`src/rtl/instr_fetch_unit_if.sv`:
```
// instr_fetch_unit_if: req/gnt/rvalid instruction memory read port
interface instr_fetch_unit_if;
  logic        mem_req;
  logic [31:0] mem_addr;
  logic        mem_gnt;
  logic        mem_rvalid;
  logic [31:0] mem_rdata;
  modport master(output mem_req, mem_addr, input mem_gnt, mem_rvalid, mem_rdata);
  modport slave(input mem_req, mem_addr, output mem_gnt, mem_rvalid, mem_rdata);
endinterface

```
`src/rtl/instr_fetch_unit.sv`:
```
// instr_fetch_unit: 2-entry fetch buffer with next-word prefetch, stalls the datapath on a miss
module instr_fetch_unit #(
  parameter bit          PREFETCH_EN = 1'b1,
  parameter logic [31:0] NOP_INSTR   = 32'h0000_0013
) (
  input  logic                      clk,
  input  logic                      reset,
  input  logic [31:0]               pc,
  input  logic                      flush,
  output logic [31:0]               instr,
  output logic                      instr_valid,
  output logic                      stall,
  instr_fetch_unit_if.master        mem
);
  typedef enum logic [1:0] {IDLE, REQ, WAIT} state_t;
  state_t      state_q, state_d;
  logic [1:0]  valid_q, valid_d;
  logic [29:0] tag_q [2];
  logic [29:0] tag_d [2];
  logic [31:0] data_q [2];
  logic [31:0] data_d [2];
  logic        lru_q, lru_d;
  logic [31:0] req_addr_q, req_addr_d;
  logic        req_slot_q, req_slot_d;
  logic        req_kill_q, req_kill_d;
  logic        mem_req_q, mem_req_d;
  logic [31:0] pc_al, nxt_addr;
  logic [1:0]  hit, nxt_hit;
  logic        hit_idx;
  assign pc_al       = pc & ~32'd3;
  assign nxt_addr    = pc_al + 32'd4;
  assign hit[0]      = valid_q[0] && ({tag_q[0], 2'b00} == pc_al);
  assign hit[1]      = valid_q[1] && ({tag_q[1], 2'b00} == pc_al);
  assign nxt_hit[0]  = valid_q[0] && ({tag_q[0], 2'b00} == nxt_addr);
  assign nxt_hit[1]  = valid_q[1] && ({tag_q[1], 2'b00} == nxt_addr);
  assign hit_idx     = ~hit[0];
  assign instr_valid = |hit;
  assign stall       = ~instr_valid;
  assign instr       = hit[0] ? data_q[0] : hit[1] ? data_q[1] : NOP_INSTR;
  assign mem.mem_req  = mem_req_q;
  assign mem.mem_addr = req_addr_q;
  always_comb begin
    state_d    = state_q;
    valid_d    = valid_q;
    tag_d      = tag_q;
    data_d     = data_q;
    lru_d      = lru_q;
    req_addr_d = req_addr_q;
    req_slot_d = req_slot_q;
    req_kill_d = req_kill_q;
    mem_req_d  = mem_req_q;
    case (state_q)
      IDLE: begin
        if (flush) begin
          valid_d = '0;
        end else if (!instr_valid) begin
          state_d    = REQ;
          mem_req_d  = 1'b1;
          req_addr_d = pc_al;
          req_slot_d = lru_q;
        end else begin
          lru_d = ~hit_idx;
          if (PREFETCH_EN && !(|nxt_hit)) begin
            state_d    = REQ;
            mem_req_d  = 1'b1;
            req_addr_d = nxt_addr;
            req_slot_d = ~hit_idx;
          end
        end
      end
      REQ: begin
        // the request stays on the bus after a flush; its data is dropped on return
        if (flush) begin
          valid_d    = '0;
          req_kill_d = 1'b1;
        end
        if (mem.mem_gnt) begin
          state_d   = WAIT;
          mem_req_d = 1'b0;
        end
      end
      WAIT: begin
        if (flush) begin
          valid_d    = '0;
          req_kill_d = 1'b1;
        end
        if (mem.mem_rvalid) begin
          if (!req_kill_q && !flush) begin
            valid_d[req_slot_q] = 1'b1;
            tag_d[req_slot_q]   = req_addr_q[31:2];
            data_d[req_slot_q]  = mem.mem_rdata;
          end
          req_kill_d = 1'b0;
          state_d    = IDLE;
        end
      end
      default: state_d = IDLE;
    endcase
  end
  always_ff @(posedge clk) begin
    if (reset) begin
      state_q    <= IDLE;
      valid_q    <= '0;
      tag_q      <= '{default: '0};
      data_q     <= '{default: '0};
      lru_q      <= 1'b0;
      req_addr_q <= '0;
      req_slot_q <= 1'b0;
      req_kill_q <= 1'b0;
      mem_req_q  <= 1'b0;
    end else begin
      state_q    <= state_d;
      valid_q    <= valid_d;
      tag_q      <= tag_d;
      data_q     <= data_d;
      lru_q      <= lru_d;
      req_addr_q <= req_addr_d;
      req_slot_q <= req_slot_d;
      req_kill_q <= req_kill_d;
      mem_req_q  <= mem_req_d;
    end
  end
endmodule

```
`src/flat_wrapper.sv`:
```
// flat-port wrapper written by rule: the top's interface ports become plain ports
module instr_fetch_unit_flat 
#(
  parameter bit          PREFETCH_EN = 1'b1,
  parameter logic [31:0] NOP_INSTR   = 32'h0000_0013
)
  (clk, reset, pc, flush, instr, instr_valid, stall, mem_mem_req, mem_mem_addr, mem_mem_gnt, mem_mem_rvalid, mem_mem_rdata);
  instr_fetch_unit_if mem_i ();
  input  logic clk;
  input  logic reset;
  input  logic [31:0] pc;
  input  logic flush;
  output logic [31:0] instr;
  output logic instr_valid;
  output logic stall;
  output wire logic [$bits(mem_i.mem_req)-1:0] mem_mem_req;
  output wire logic [$bits(mem_i.mem_addr)-1:0] mem_mem_addr;
  input wire logic [$bits(mem_i.mem_gnt)-1:0] mem_mem_gnt;
  input wire logic [$bits(mem_i.mem_rvalid)-1:0] mem_mem_rvalid;
  input wire logic [$bits(mem_i.mem_rdata)-1:0] mem_mem_rdata;
  assign mem_mem_req = mem_i.mem_req;
  assign mem_mem_addr = mem_i.mem_addr;
  assign mem_i.mem_gnt = mem_mem_gnt;
  assign mem_i.mem_rvalid = mem_mem_rvalid;
  assign mem_i.mem_rdata = mem_mem_rdata;
  instr_fetch_unit #(.PREFETCH_EN(PREFETCH_EN), .NOP_INSTR(NOP_INSTR)) u_core (.clk(clk), .reset(reset), .pc(pc), .flush(flush), .instr(instr), .instr_valid(instr_valid), .stall(stall), .mem(mem_i));
endmodule
```
`config.mk`:
```
export PLATFORM = asap7
export DESIGN_NAME = instr_fetch_unit_flat
export DESIGN_NICKNAME = d
export VERILOG_FILES = /design/src/rtl/instr_fetch_unit_if.sv /design/src/rtl/instr_fetch_unit.sv /design/src/flat_wrapper.sv
export SDC_FILE = /design/constraint.sdc
export NUM_CORES = 1
export LEC_CHECK = 0
export ABC_AREA = 1
export BUFFER_PORTS_ARGS = -buffer_cell BUFx4_ASAP7_75t_R
export CAP_MARGIN = 10
export CORE_MARGIN = 1
export CORE_UTILIZATION = 51
export CORNER = BC
export DETAILED_ROUTE_END_ITERATION = 8
export GPL_TIMING_DRIVEN = 0
export HOLD_SLACK_MARGIN = 5.0
export PLACE_DENSITY = 0.72
export SLEW_MARGIN = 15
export SYNTH_ARGS = -nofsm -noshare
export SYNTH_HDL_FRONTEND = slang
export SYNTH_SLANG_ARGS = --single-unit
```
`constraint.sdc`:
```
# times in ps, capacitances in fF
create_clock -name clk -period 665 [get_ports clk]
set_input_delay 66.5 -clock clk [delete_from_list [all_inputs] [get_ports clk]]
set_output_delay 66.5 -clock clk [all_outputs]
set_load 0.5 [all_outputs]
```
# [Yosys cells after proc, flatten, opt, wreduce, memory -nomap -nowiden]
# Cells that the tools add are included.
[op_classes] addsub=1 order_cmp=4 n_eq_ne=11 muxes=33 bitwise=4 n_reduce_logical=21
[op_table] operator="$mux W32" n=5
[op_table] operator="$bwmux W64" n=1
[op_table] operator="$eq A32 B32 Y1" n=2
[op_table] operator="$bwmux W60" n=1
[op_table] operator="$eq A30 B30 Y1" n=2
[op_table] operator="$add A32 B3 Y32 const B" n=1
[op_table] operator="$demux W32 S1" n=1
[op_table] operator="$demux W30 S1" n=1
[op_table] operator="$mux W30" n=1
[op_table] operator="$mux W2" n=9
[op_table] operator="$mux W1" n=9
[op_table] operator="$reduce_and A3 Y1" n=3
[op_table] operator="$ne A2 B2 Y1 const B" n=4
[op_table] operator="$reduce_and A4 Y1" n=2
[op_table] operator="$logic_and A1 B1 Y1" n=7
[op_table] operator="$pmux W2 S3" n=1
[op_table] operator="$reduce_bool A2 Y1" n=3
[op_table] operator="$reduce_or A2 Y1" n=3
[op_table] operator="$pmux W1 S2" n=2
[op_table] operator="$pmux W2 S2" n=1
[op_table] operator="$ne A3 B3 Y1 const B" n=1
[op_table] operator="$eq A2 B1 Y1 const B" n=1
[op_table] operator="$eq A2 B2 Y1 const B" n=1
[op_table] operator="$ge A2 B2 Y1 const B" n=1
[op_table] operator="other kinds (9)" n=11
[totals] regBits=164 input_bits=69 out_inout_bits=67 elab_cells=85

# [Longest topological paths before layout]
# Gate-level depths: netlist of run 1.
[logic_depth] ltp_word=8 mapped_depth=20 mapped_depth_nobuf=17

# [Worst setup path after synthesis of run 1]
# OpenSTA, ideal clock, no wires.
[synth_timing] path_type="input port to output port" from="input pc[30]" to="output instr[21]" arrival_ps=341.0 required_time_ps=598.5 setup_slack_ps=257.5 path_stages=13 path_buffers=3 cell_sequence="BUFx2 -> INVx1 -> NAND2x1 -> AND4x1 -> AND4x1 -> AND4x1 -> NAND2x1 -> INVx1 -> NOR2x1 -> INVx1 -> BUFx2 -> BUFx2 -> OAI22x1"
[synth_between] elab_chain_len=4 word_cells_on_any_way=6 cone_classes="eq/ne: 2; mux: 2; reduce/logical: 2"
[synth_lines] item="start, declared" line_no="flat_wrapper.sv:11" text="input logic [31:0] pc;"
[synth_lines] item="$eq A30 B30 Y1" line_no="instr_fetch_unit.sv:33" text="assign hit[1] = valid_q[1] && ({tag_q[1], 2'b00} == pc_al);"
[synth_lines] item="$logic_and A1 B1 Y1" line_no="instr_fetch_unit.sv:33"
[synth_lines] item="$mux W32" line_no="instr_fetch_unit.sv:39" text="assign instr = hit[0] ? data_q[0] : hit[1] ? data_q[1] : NOP_INSTR;"
[synth_lines] item="$mux W32 *" line_no="instr_fetch_unit.sv:39"
[synth_lines] item="end, declared" line_no="flat_wrapper.sv:13" text="output logic [31:0] instr;"
# Mark *: on every way between the ends. The rest lies on a longest branch, timed or not.

# [Final worst setup path of run 1]
[layout_timing] from="register u_core.tag_q[22] (netlist name)" to="output instr[22]"
[layout_between] elab_chain_len=4
[layout_lines] item="start, declared" line_no="instr_fetch_unit.sv:18" text="logic [29:0] tag_q [2];"
[layout_lines] item="start signal, assigned" line_no="instr_fetch_unit.sv:114" text="tag_q <= tag_d;"
[layout_lines] item="$eq A30 B30 Y1" line_no="instr_fetch_unit.sv:33"
[layout_lines] item="$logic_and A1 B1 Y1" line_no="instr_fetch_unit.sv:33"
[layout_lines] item="$mux W32 (2 in a row)" line_no="instr_fetch_unit.sv:39"
# No other way between the ends.

==> results.json, run 1 <==
{
  "cts_resized": 0,
  "crit_arrival_ps": 427,
  "hold_path.class": "in -> reg",
  "cap_violations": 0,
  "pwr-share-seq_pct": 41.4,
  "outcome": "complete, no violations",
  "power_frac_comb_pct": 18.2,
  "pwr-share-clk_pct": 40.4,
  "ys_seq_area_share_pct": 26.2,
  "insertion_delay_ps": 69,
  "period_share_pct": 74.2,
  "drt-initial-drc-count": 237,
  "vias": 13900,
  "ys_ff_latch": 162,
  "gp_congestion": 0.646,
  "endpoint_kind": "output port",
  "switchingPower_w": 0.000288,
  "drive_gt1_share_pct": 31.6,
  "yosysUniqueCellTypes": 34,
  "yosys.area.top_type": "DFFHQNx1",
  "finalHoldViolations": 0,
  "switching_share_pct": 31.3,
  "path_class": "reg -> out",
  "slew_violations": 0,
  "fin_area_sq_um": 202,
  "avgSynthCellArea_sq_um": 0.122,
  "grt_usage_pct": 13.4,
  "ys_warn_count": 1,
  "drc": 0,
  "cts_tree": "done",
  "rsz0062_at_grt": "false",
  "critPathRequiredTime_ps": 599,
  "core_area_sq_um": 349,
  "synth_top_area_share_pct": 26.2,
  "tightest_slew_ps": 122,
  "clk_pin_slew_ps": 17,
  "setup_tns_ps": 0,
  "htree_num_levels": 4,
  "die_area_sq_um": 432,
  "finalSetupViolations": 0,
  "power_density_mw_per_mm2": 4560,
  "grt-ovfl-total": 0,
  "worstPathMaxFanout": 10,
  "viasPerCell": 7.90,
  "synth_area_leaders": "DFFHQNx1, NAND2x1, OA211x2, XOR2x2, NOR2x1",
  "avgRoutedWirePerCell_um": 2.74,
  "cts.sinks": 162,
  "io_pins": 136,
  "row_count": 69,
  "p_leak_nw": 133,
  "hpwl_um": 3830,
  "p_int_w": 0.000633,
  "cts-hold-fix-buffers": 0,
  "fmax_mhz": 2030,
  "dr.pass1.iters": 4,
  "clock_path_buffers": 2,
  "fin_nets": 1675,
  "chipHeight_um": 20.8,
  "grt_max_degree": 19,
  "min_period_ps": 494,
  "syn-cell-area_sq_um": 180,
  "ant_nets": 0,
  "finClkSkew_ps": 7.81,
  "port_buffers": 106,
  "async_reset_ff_share_pct": 0,
  "vdd_ir_drop_max_mv": 2.40,
  "wl_um": 4820,
  "initial_core_util_pct": 51.6,
  "die_x_um": 20.8,
  "diodes": 0,
  "cts-buffers-inserted": 17,
  "cts-root-buf": "BUFx4",
  "synth_common_cells": "NAND2x1, DFFHQNx1, INVx1",
  "post-cts-setup-buffer-count": 0,
  "syn_inst": 1480,
  "grt_pass1_wl_um": 7110,
  "yosysMostFrequentCell": "NAND2x1",
  "fillers": 1919,
  "synth-main-ff-cell": "DFFHQNx1",
  "slew_headroom_pct": 61.8,
  "placed_area_sq_um": 195,
  "cp-start-kind": "flip-flop",
  "grt_pass1_vias": 12400,
  "syn_to_final_growth_pct": 12.2
}
-- cell usage in the layout, fill, tap and decap left out, drive strengths merged --
master / n
OR5: 3
AOI221: 1
NOR3: 20
AND2: 21
OAI22: 29
AND5: 13
AOI21: 84
AO21: 13
DFFHQN: 162
CKINVDC: 7
OR2: 7
TIELO: 2
OAI21: 70
AOI22: 5
OA21: 12
OR4: 8
NAND3: 64
AND3: 21
AOI211: 2
XOR2: 73
OA211: 126
NOR2: 135
NAND2: 295
INV: 168
AND4: 29
XNOR2: 18
BUF: 231
-- cell families (layout without fill, tap and decap cells) --
family	after synthesis	after routing	share of synthesized area, %
simple gates	616	616	34.3
compound gates	342	342	22.5
buf+inv	268	406	8.84
flops	162	162	26.2
xor+xnor	91	91	8.11
other cells	1	2	0.0243
-- critical path: stages (launching register included) --
cell,delay (ps)
DFFHQNx1,53
INVx1,25
NAND2x1,13
AND4x1,17
AND5x1,17
NAND3x1,58
NOR2x1,46
INVx1,16
BUFx2,33
BUFx2,38
OAI22x1,16
BUFx4,22
-- flip-flops by register name, summed over array words and instances (netlist names) --
register             count
u_core.state_q           2
u_core.tag_q            60
u_core.mem.mem_req       1
u_core.data_q           64
u_core.valid_q           2
u_core.req_slot_q        1
u_core.lru_q             1
u_core.req_kill_q        1
u_core.mem.mem_addr     30
-- metrics by stage --
step           hold WS, ps  instances  power (W)  setup slack [ps]  util, %
2_1_floorplan         35.1       1481   0.000522               258        -
3_3_place_gp          36.1       1725   0.000559               183     55.8
3_5_place_dp          36.3       1725   0.000560               183     55.8
4_1_cts               21.7       1757   0.000922               176     57.8
5_1_grt               20.7       1757   0.000940               160     57.8
6_report              23.9       1757   0.000921               171     57.8
-- routing by layer --
metal | routed length [um] | GRT usage (%) | up-vias
M1 | - | - | 5164
M2 | 1810 | 30.9 | 7669
M3 | 2340 | 27.2 | 915
M4 | 540 | 4.32 | 126
M5 | 126 | 2.60 | 0
M6 | 0 | 0 | 0
M7 | 0 | 0 | -
-- area by class of cell --
class,instances,area [sq um],area share (%)
Clock buffer,18,3.81,1.88
Clock inverter,14,3.24,1.60
Timing Repair Buffer,106,10.8,5.36
Multi-Input combinational cell,1049,117,57.8
Sequential cell,162,47.2,23.4
Buffer,107,8.88,4.40
Inverter,161,7.04,3.49
Tie cell,2,0.0875,0.0433
Tap cell,138,4.02,1.99
-- path summary, 6_finish.rpt --
check	startpoint	to	slack, ps	cells after the start
min	mem_mem_rdata[18]	u_core.data_q[18]	24	2
max	u_core.tag_q[22]	instr[22]	171	11
min reg2reg	u_core.mem.mem_req	u_core.mem.mem_req	37	1
max reg2reg	u_core.tag_q[20]	u_core.mem.mem_addr[14]	289	12
-- power groups by stage --
stage | logic, W | registers [W] | clock network [W]
6_report | 0.000168 | 0.000381 | 0.000372
5_1_grt | 0.000173 | 0.000381 | 0.000386
4_1_cts | 0.000167 | 0.000381 | 0.000374
3_5_place_dp | 0.000166 | 0.000394 | 0
3_3_place_gp | 0.000165 | 0.000393 | 0
2_1_floorplan | 0.000129 | 0.000393 | 0
No activity file was read; power rests on OpenSTA's default activity.
==> run 2: changes to the inputs <==
--- a/config.mk
+++ b/config.mk
@@ -14,7 +14,7 @@
 export DETAILED_ROUTE_END_ITERATION = 8
 export GPL_TIMING_DRIVEN = 0
 export HOLD_SLACK_MARGIN = 5.0
-export PLACE_DENSITY = 0.72
+export PLACE_DENSITY = 0.75
 export SLEW_MARGIN = 15
 export SYNTH_ARGS = -nofsm -noshare
 export SYNTH_HDL_FRONTEND = slang
==> constraint.sdc (replaced) <==
# times in ps, capacitances in fF
create_clock -name clk -period 415 [get_ports clk]
set_input_delay 41.5 -clock clk [delete_from_list [all_inputs] [get_ports clk]]
set_output_delay 41.5 -clock clk [all_outputs]
set_load 0.5 [all_outputs]
==> run 2 against run 1 <==
  * Sequential share of layout area shrank 0.40 points
  * Clock-buffer cell count grew 3
  * Clock power grew 70%
  * Wire length is essentially flat
  * Critical endpoint is now instr[25]
  * Global-route usage shrank 0.056 points
  * Setup slack lost 160 ps
  * Largest power group is now the clock network
  * Clock skew shrank 0.94 ps
==> results.json, run 2 (synthesized netlist as in run 1, its figures left out) <==
{
  "outcome": "complete, no violations",
  "r2r-start": "u_core.tag_q[22]",
  "hold_start": "mem_mem_rdata[3]",
  "slew_violations": 0,
  "insertion_delay_ps": 68,
  "port_buffers": 106,
  "period_share_pct": 97.3,
  "avgRoutedWirePerCell_um": 2.68,
  "finalHoldViolations": 0,
  "finalSetupViolations": 0,
  "fmax_mhz": 2480,
  "p_leak_nw": 137,
  "timing.rr.end": "u_core.mem.mem_addr[30]",
  "reg2reg_slack_ps": 93,
  "core_area_sq_um": 349,
  "grt_pass1_vias": 12700,
  "endpoint_kind": "output port",
  "grt_usage_pct": 13.3,
  "largest_reg_flops": 64,
  "r2r.worst_path.cells": 11,
  "grt-ovfl-total": 0,
  "hold_path.class": "in -> reg",
  "drt-initial-drc-count": 242,
  "drive_gt1_share_pct": 33.8,
  "pwr-share-clk_pct": 41.6,
  "clock_path_buffers": 2,
  "io_pins": 136,
  "hold_end": "u_core.data_q[3]",
  "cts-buffers-inserted": 17,
  "cts.sinks": 162,
  "grt_pass1_wl_um": 7150,
  "power_frac_comb_pct": 18.2,
  "worstHoldPathCells": 3,
  "vias": 14200,
  "wl_um": 4820,
  "cp-start-kind": "flip-flop",
  "row_count": 69,
  "slew_headroom_pct": 77.0,
  "vdd_ir_drop_max_mv": 4.10,
  "diodes": 0,
  "finClkSkew_ps": 6.87,
  "power_density_mw_per_mm2": 7380,
  "min_period_ps": 404,
  "grt_max_degree": 17,
  "worstPathMaxFanout": 10,
  "hpwl_um": 3820,
  "switchingPower_w": 0.000432,
  "cap_violations": 0,
  "drc": 0,
  "path_class": "reg -> out",
  "ant_nets": 0,
  "tightest_slew_ps": 73.5,
  "p_int_w": 0.00109,
  "initial_core_util_pct": 51.6,
  "cts-root-buf": "BUFx4",
  "top_register": "u_core.data_q",
  "syn_to_final_growth_pct": 14.3,
  "switching_share_pct": 28.5,
  "postLayoutCoreUtil_pct": 58.9,
  "gp_congestion": 0.667,
  "fillers": 1813,
  "mostFrequentLayoutCell": "NAND2x1",
  "crit_arrival_ps": 362,
  "pwr-share-seq_pct": 40.2,
  "whs_ps": 11.4,
  "fin_nets": 1718,
  "clk_pin_slew_ps": 18,
  "htree_num_levels": 4,
  "rsz0062_at_grt": "false",
  "most-common-layout-cells": "NAND2x1, INVx1, DFFHQNx1, NOR2x1, OA211x2",
  "die_x_um": 20.8,
  "dr.pass1.iters": 6,
  "die_area_sq_um": 432,
  "cts_tree": "done",
  "critPathRequiredTime_ps": 374,
  "viasPerCell": 7.89,
  "chipHeight_um": 20.8
}
-- run 2: changes by cell type in the layout (fill, tap and decap cells not counted), moves of 2 or more --
| cell | change |
|---|---|
| BUFx2 | +29 |
| BUFx24 | +2 |
| BUFx3 | +12 |
| DFFHQNx1 | -4 |
| DFFHQNx2 | +4 |
-- run 2: final cells by class --
cell class	count	area, sq um	share of cell area (%)
Tap cell	138	4.02	1.96
Inverter	161	7.06	3.43
Clock inverter	10	2.16	1.05
Tie cell	2	0.0875	0.0425
Timing Repair Buffer	150	14.2	6.89
Buffer	106	8.95	4.35
Multi-Input combinational cell	1049	117	56.9
Clock buffer	21	4.91	2.39
Sequential cell	162	47.3	23.0
-- run 2: per-layer routing --
layer  track usage (%)  vias to the layer above  routed length, um
M2                30.9                     7766               1750
M3                27.8                     1070               2390
M4                3.68                      114                582
M1                   -                     5248                  -
M5                2.07                        0                 93
M6                   0                        0                  0
M7                   0                        -                  0
-- run 2: power by group through the flow --
stage | Clock [W] | Sequential (W) | Combinational [W]
3_3_place_gp | 0 | 0.000630 | 0.000265
6_report | 0.000632 | 0.000611 | 0.000276
5_1_grt | 0.000651 | 0.000611 | 0.000285
3_5_place_dp | 0 | 0.000631 | 0.000266
4_1_cts | 0.000633 | 0.000611 | 0.000274
2_1_floorplan | 0 | 0.000630 | 0.000207
-- run 2: timing repair --
item,in CTS,in global routing
gates resized for setup,11,5
endpoints found under the setup margin,31,12
pin swaps,0,1
hold buffers,34,0
endpoints found under the hold margin,68,0
setup buffers,0,10
cloned,0,0
-- run 2: through the flow --
stage,power [W],std cells,instance area [sq um],setup WS [ps],TNS [ps]
after floorplan,0.000837,1481,180,57.5,0
after detailed placement,0.000897,1725,195,-15.7,-146
after CTS,0.00152,1790,205,-3.14,-5.20
final,0.00152,1799,206,11.2,0
after global placement,0.000895,1725,195,-13.5,-120
after global routing,0.00155,1799,206,3.39,0
-- run 2: how the worst max path moves through the flow --
stage               depth (start not counted)              from        end  slack, ps
detailed placement                         13            pc[22]  instr[21]        -16
global placement                           13            pc[22]  instr[22]        -14
floorplan                                  13            pc[30]  instr[21]         58
global route                               13  u_core.tag_q[48]  instr[25]          3
finish                                     13  u_core.tag_q[48]  instr[25]         11
CTS                                        10  u_core.tag_q[20]      stall         -3
-- run 2: critical path, cell delays in order (launching register included) --
cell and delay [ps]:
DFFHQNx2 49, INVx1 17, NAND2x1 20, OA21x2 20, AND4x1 23, AND4x1 24, NAND2x1 15, INVx2 13
NOR2x2 14, INVx1 14, BUFx4f 23, BUFx6f 21, OAI22x1 12, BUFx4 21
==> run 3: changes to the inputs <==
--- a/config.mk
+++ b/config.mk
@@ -9,12 +9,11 @@
 export BUFFER_PORTS_ARGS = -buffer_cell BUFx4_ASAP7_75t_R
 export CAP_MARGIN = 10
 export CORE_MARGIN = 1
-export CORE_UTILIZATION = 51
+export CORE_UTILIZATION = 40
 export CORNER = BC
 export DETAILED_ROUTE_END_ITERATION = 8
 export GPL_TIMING_DRIVEN = 0
 export HOLD_SLACK_MARGIN = 5.0
-export PLACE_DENSITY = 0.75
 export SLEW_MARGIN = 15
 export SYNTH_ARGS = -nofsm -noshare
 export SYNTH_HDL_FRONTEND = slang
==> run 3 against run 2 <==
  * Clock-buffer cell count unchanged
  * Sequential power about the same
  * Combinational power hardly changed
  * Hold slack worse by 1.2 ps
  * Critical path type unchanged
  * Critical endpoint is now instr[30]
  * Highest routed layer unchanged
==> results.json, run 3 (synthesized netlist as in run 1, its figures left out) <==
{
  "cap_violations": 0,
  "grt_pass1_wl_um": 7470,
  "m4_length_um": 487,
  "top_register": "u_core.data_q",
  "slew_headroom_pct": 76.5,
  "io_pins": 136,
  "endpoint_kind": "output port",
  "finalHoldViolations": 0,
  "crit_chain": "INVx1 > NAND2x1 > AND4x1 > AND4x1 > AND4x1 > NAND2x1 > BUFx2 > BUFx4f > OAI22x1 > BUFx4",
  "cp_slowest_cell": "DFFHQNx2",
  "core_area_sq_um": 446,
  "power_density_mw_per_mm2": 7180,
  "avgRoutedWirePerCell_um": 2.82,
  "wl_um": 5170,
  "outcome": "complete, no violations",
  "drive_gt1_share_pct": 34.6,
  "largest_reg_flops": 64,
  "cts.sinks": 162,
  "fillers": 2349,
  "whs_ps": 10.2,
  "period_share_pct": 96.7,
  "vdd_ir_drop_max_mv": 3.71,
  "syn_to_final_growth_pct": 14.9,
  "rsz0062_at_grt": "false",
  "ant_nets": 0,
  "worstPathMaxFanout": 19,
  "initial_core_util_pct": 40.4,
  "grt-ovfl-total": 0,
  "port_buffers": 106,
  "insertion_delay_ps": 69,
  "clock_path_buffers": 2,
  "clk_pin_slew_ps": 14,
  "path_common_cell": "AND4x1",
  "max_stage_delay_ps": 51,
  "grt_usage_pct": 11.5,
  "drc": 0,
  "critPathRequiredTime_ps": 374,
  "grt_max_degree": 20,
  "diodes": 0,
  "gp_congestion": 0.633,
  "row_count": 78,
  "finClkSkew_ps": 7.91,
  "most-common-layout-cells": "NAND2x1, INVx1, DFFHQNx1, NOR2x1, BUFx2",
  "tightest_slew_ps": 75.3,
  "fin_nets": 1734,
  "cts-buffers-inserted": 17,
  "drt-initial-drc-count": 273,
  "slew_violations": 0,
  "viasPerCell": 7.71,
  "vias": 14100,
  "wl_m3_um": 2530,
  "cp-start-kind": "flip-flop",
  "fmax_mhz": 2490,
  "chipHeight_um": 23.2,
  "hold_path.class": "in -> reg",
  "die_area_sq_um": 539,
  "min_period_ps": 401,
  "wl_m2_um": 2050,
  "setup_ws_ps": 13.7,
  "dr.pass1.iters": 4,
  "p_leak_nw": 138,
  "post-place-ws_ps": -21.2,
  "cts_tree": "done",
  "htree_num_levels": 4,
  "die_x_um": 23.2,
  "hpwl_um": 4130,
  "crit_arrival_ps": 360,
  "setup_tns_ps": 0,
  "path_class": "reg -> out",
  "mostFrequentLayoutCell": "NAND2x1",
  "grt_pass1_vias": 12400,
  "finalSetupViolations": 0,
  "cts-root-buf": "BUFx4"
}
-- run 3: worst paths after layout --
path | start | endpoint | slack (ps) | depth (start not counted)
setup / recovery | u_core.tag_q[54] | instr[30] | 14 | 10
hold / removal | mem_mem_rdata[29] | u_core.data_q[61] | 10 | 3
setup reg to reg | u_core.tag_q[20] | u_core.mem.mem_addr[12] | 73 | 14
hold reg to reg | u_core.mem.mem_req | u_core.mem.mem_req | 37 | 1
-- run 3: cell type report --
type / instances / area (sq um) / area share, %
flip-flops and latches: 162 / 47.3 / 22.9
inverters: 161 / 7.06 / 3.41
clock buffers: 21 / 4.39 / 2.12
tie cells: 2 / 0.0875 / 0.0423
clock inverters: 11 / 1.88 / 0.910
plain buffers: 106 / 9.00 / 4.35
repair buffers: 166 / 15.4 / 7.45
multi-input cells: 1049 / 117 / 56.6
well taps: 156 / 4.55 / 2.20
-- run 3: metrics by stage --
stage	util (%)	instance area [sq um]	instances	power, W
global placement	43.8	195	1743	0.000898
finish	46.4	207	1834	0.00148
detailed placement	43.8	195	1743	0.000899
CTS	45.9	205	1810	0.00149
floorplan	-	180	1481	0.000837
global route	46.4	207	1834	0.00152
-- run 3: metal layers --
metal  GRT usage (%)  vias up  part of all wire, %
M1                 -     5282                    -
M2              26.7     7909                   40
M3              23.4      831                   49
M4              3.68      115                  9.4
M5              2.27        0                  1.9
M6                 0        0                    0
M7                 0        -                    0
-- run 3: critical path, delay by kind of cell, from the launching register on --
family | cells | cell delay (ps)
compound gates | 1 | 20
buf+inv | 4 | 109
flops | 1 | 51
simple gates | 5 | 105
-- run 3: timing repair --
| item | 4_1_cts | 5_1_grt |
|---|---|---|
| hold buffers | 34 | 11 |
| pin swaps | 3 | 3 |
| setup buffers | 2 | 13 |
| gates resized for setup | 17 | 3 |
| hold endpoints to repair | 69 | 19 |
| setup endpoints to repair | 31 | 31 |
-- run 3: power breakdown --
group / internal [W] / switching, W / total [W] / leakage, nW
registers: 0.000605 / 0.00000618 / 0.000611 / 26.9
clock network: 0.000322 / 0.000272 / 0.000594 / 5.26
logic: 0.000121 / 0.000158 / 0.000279 / 105
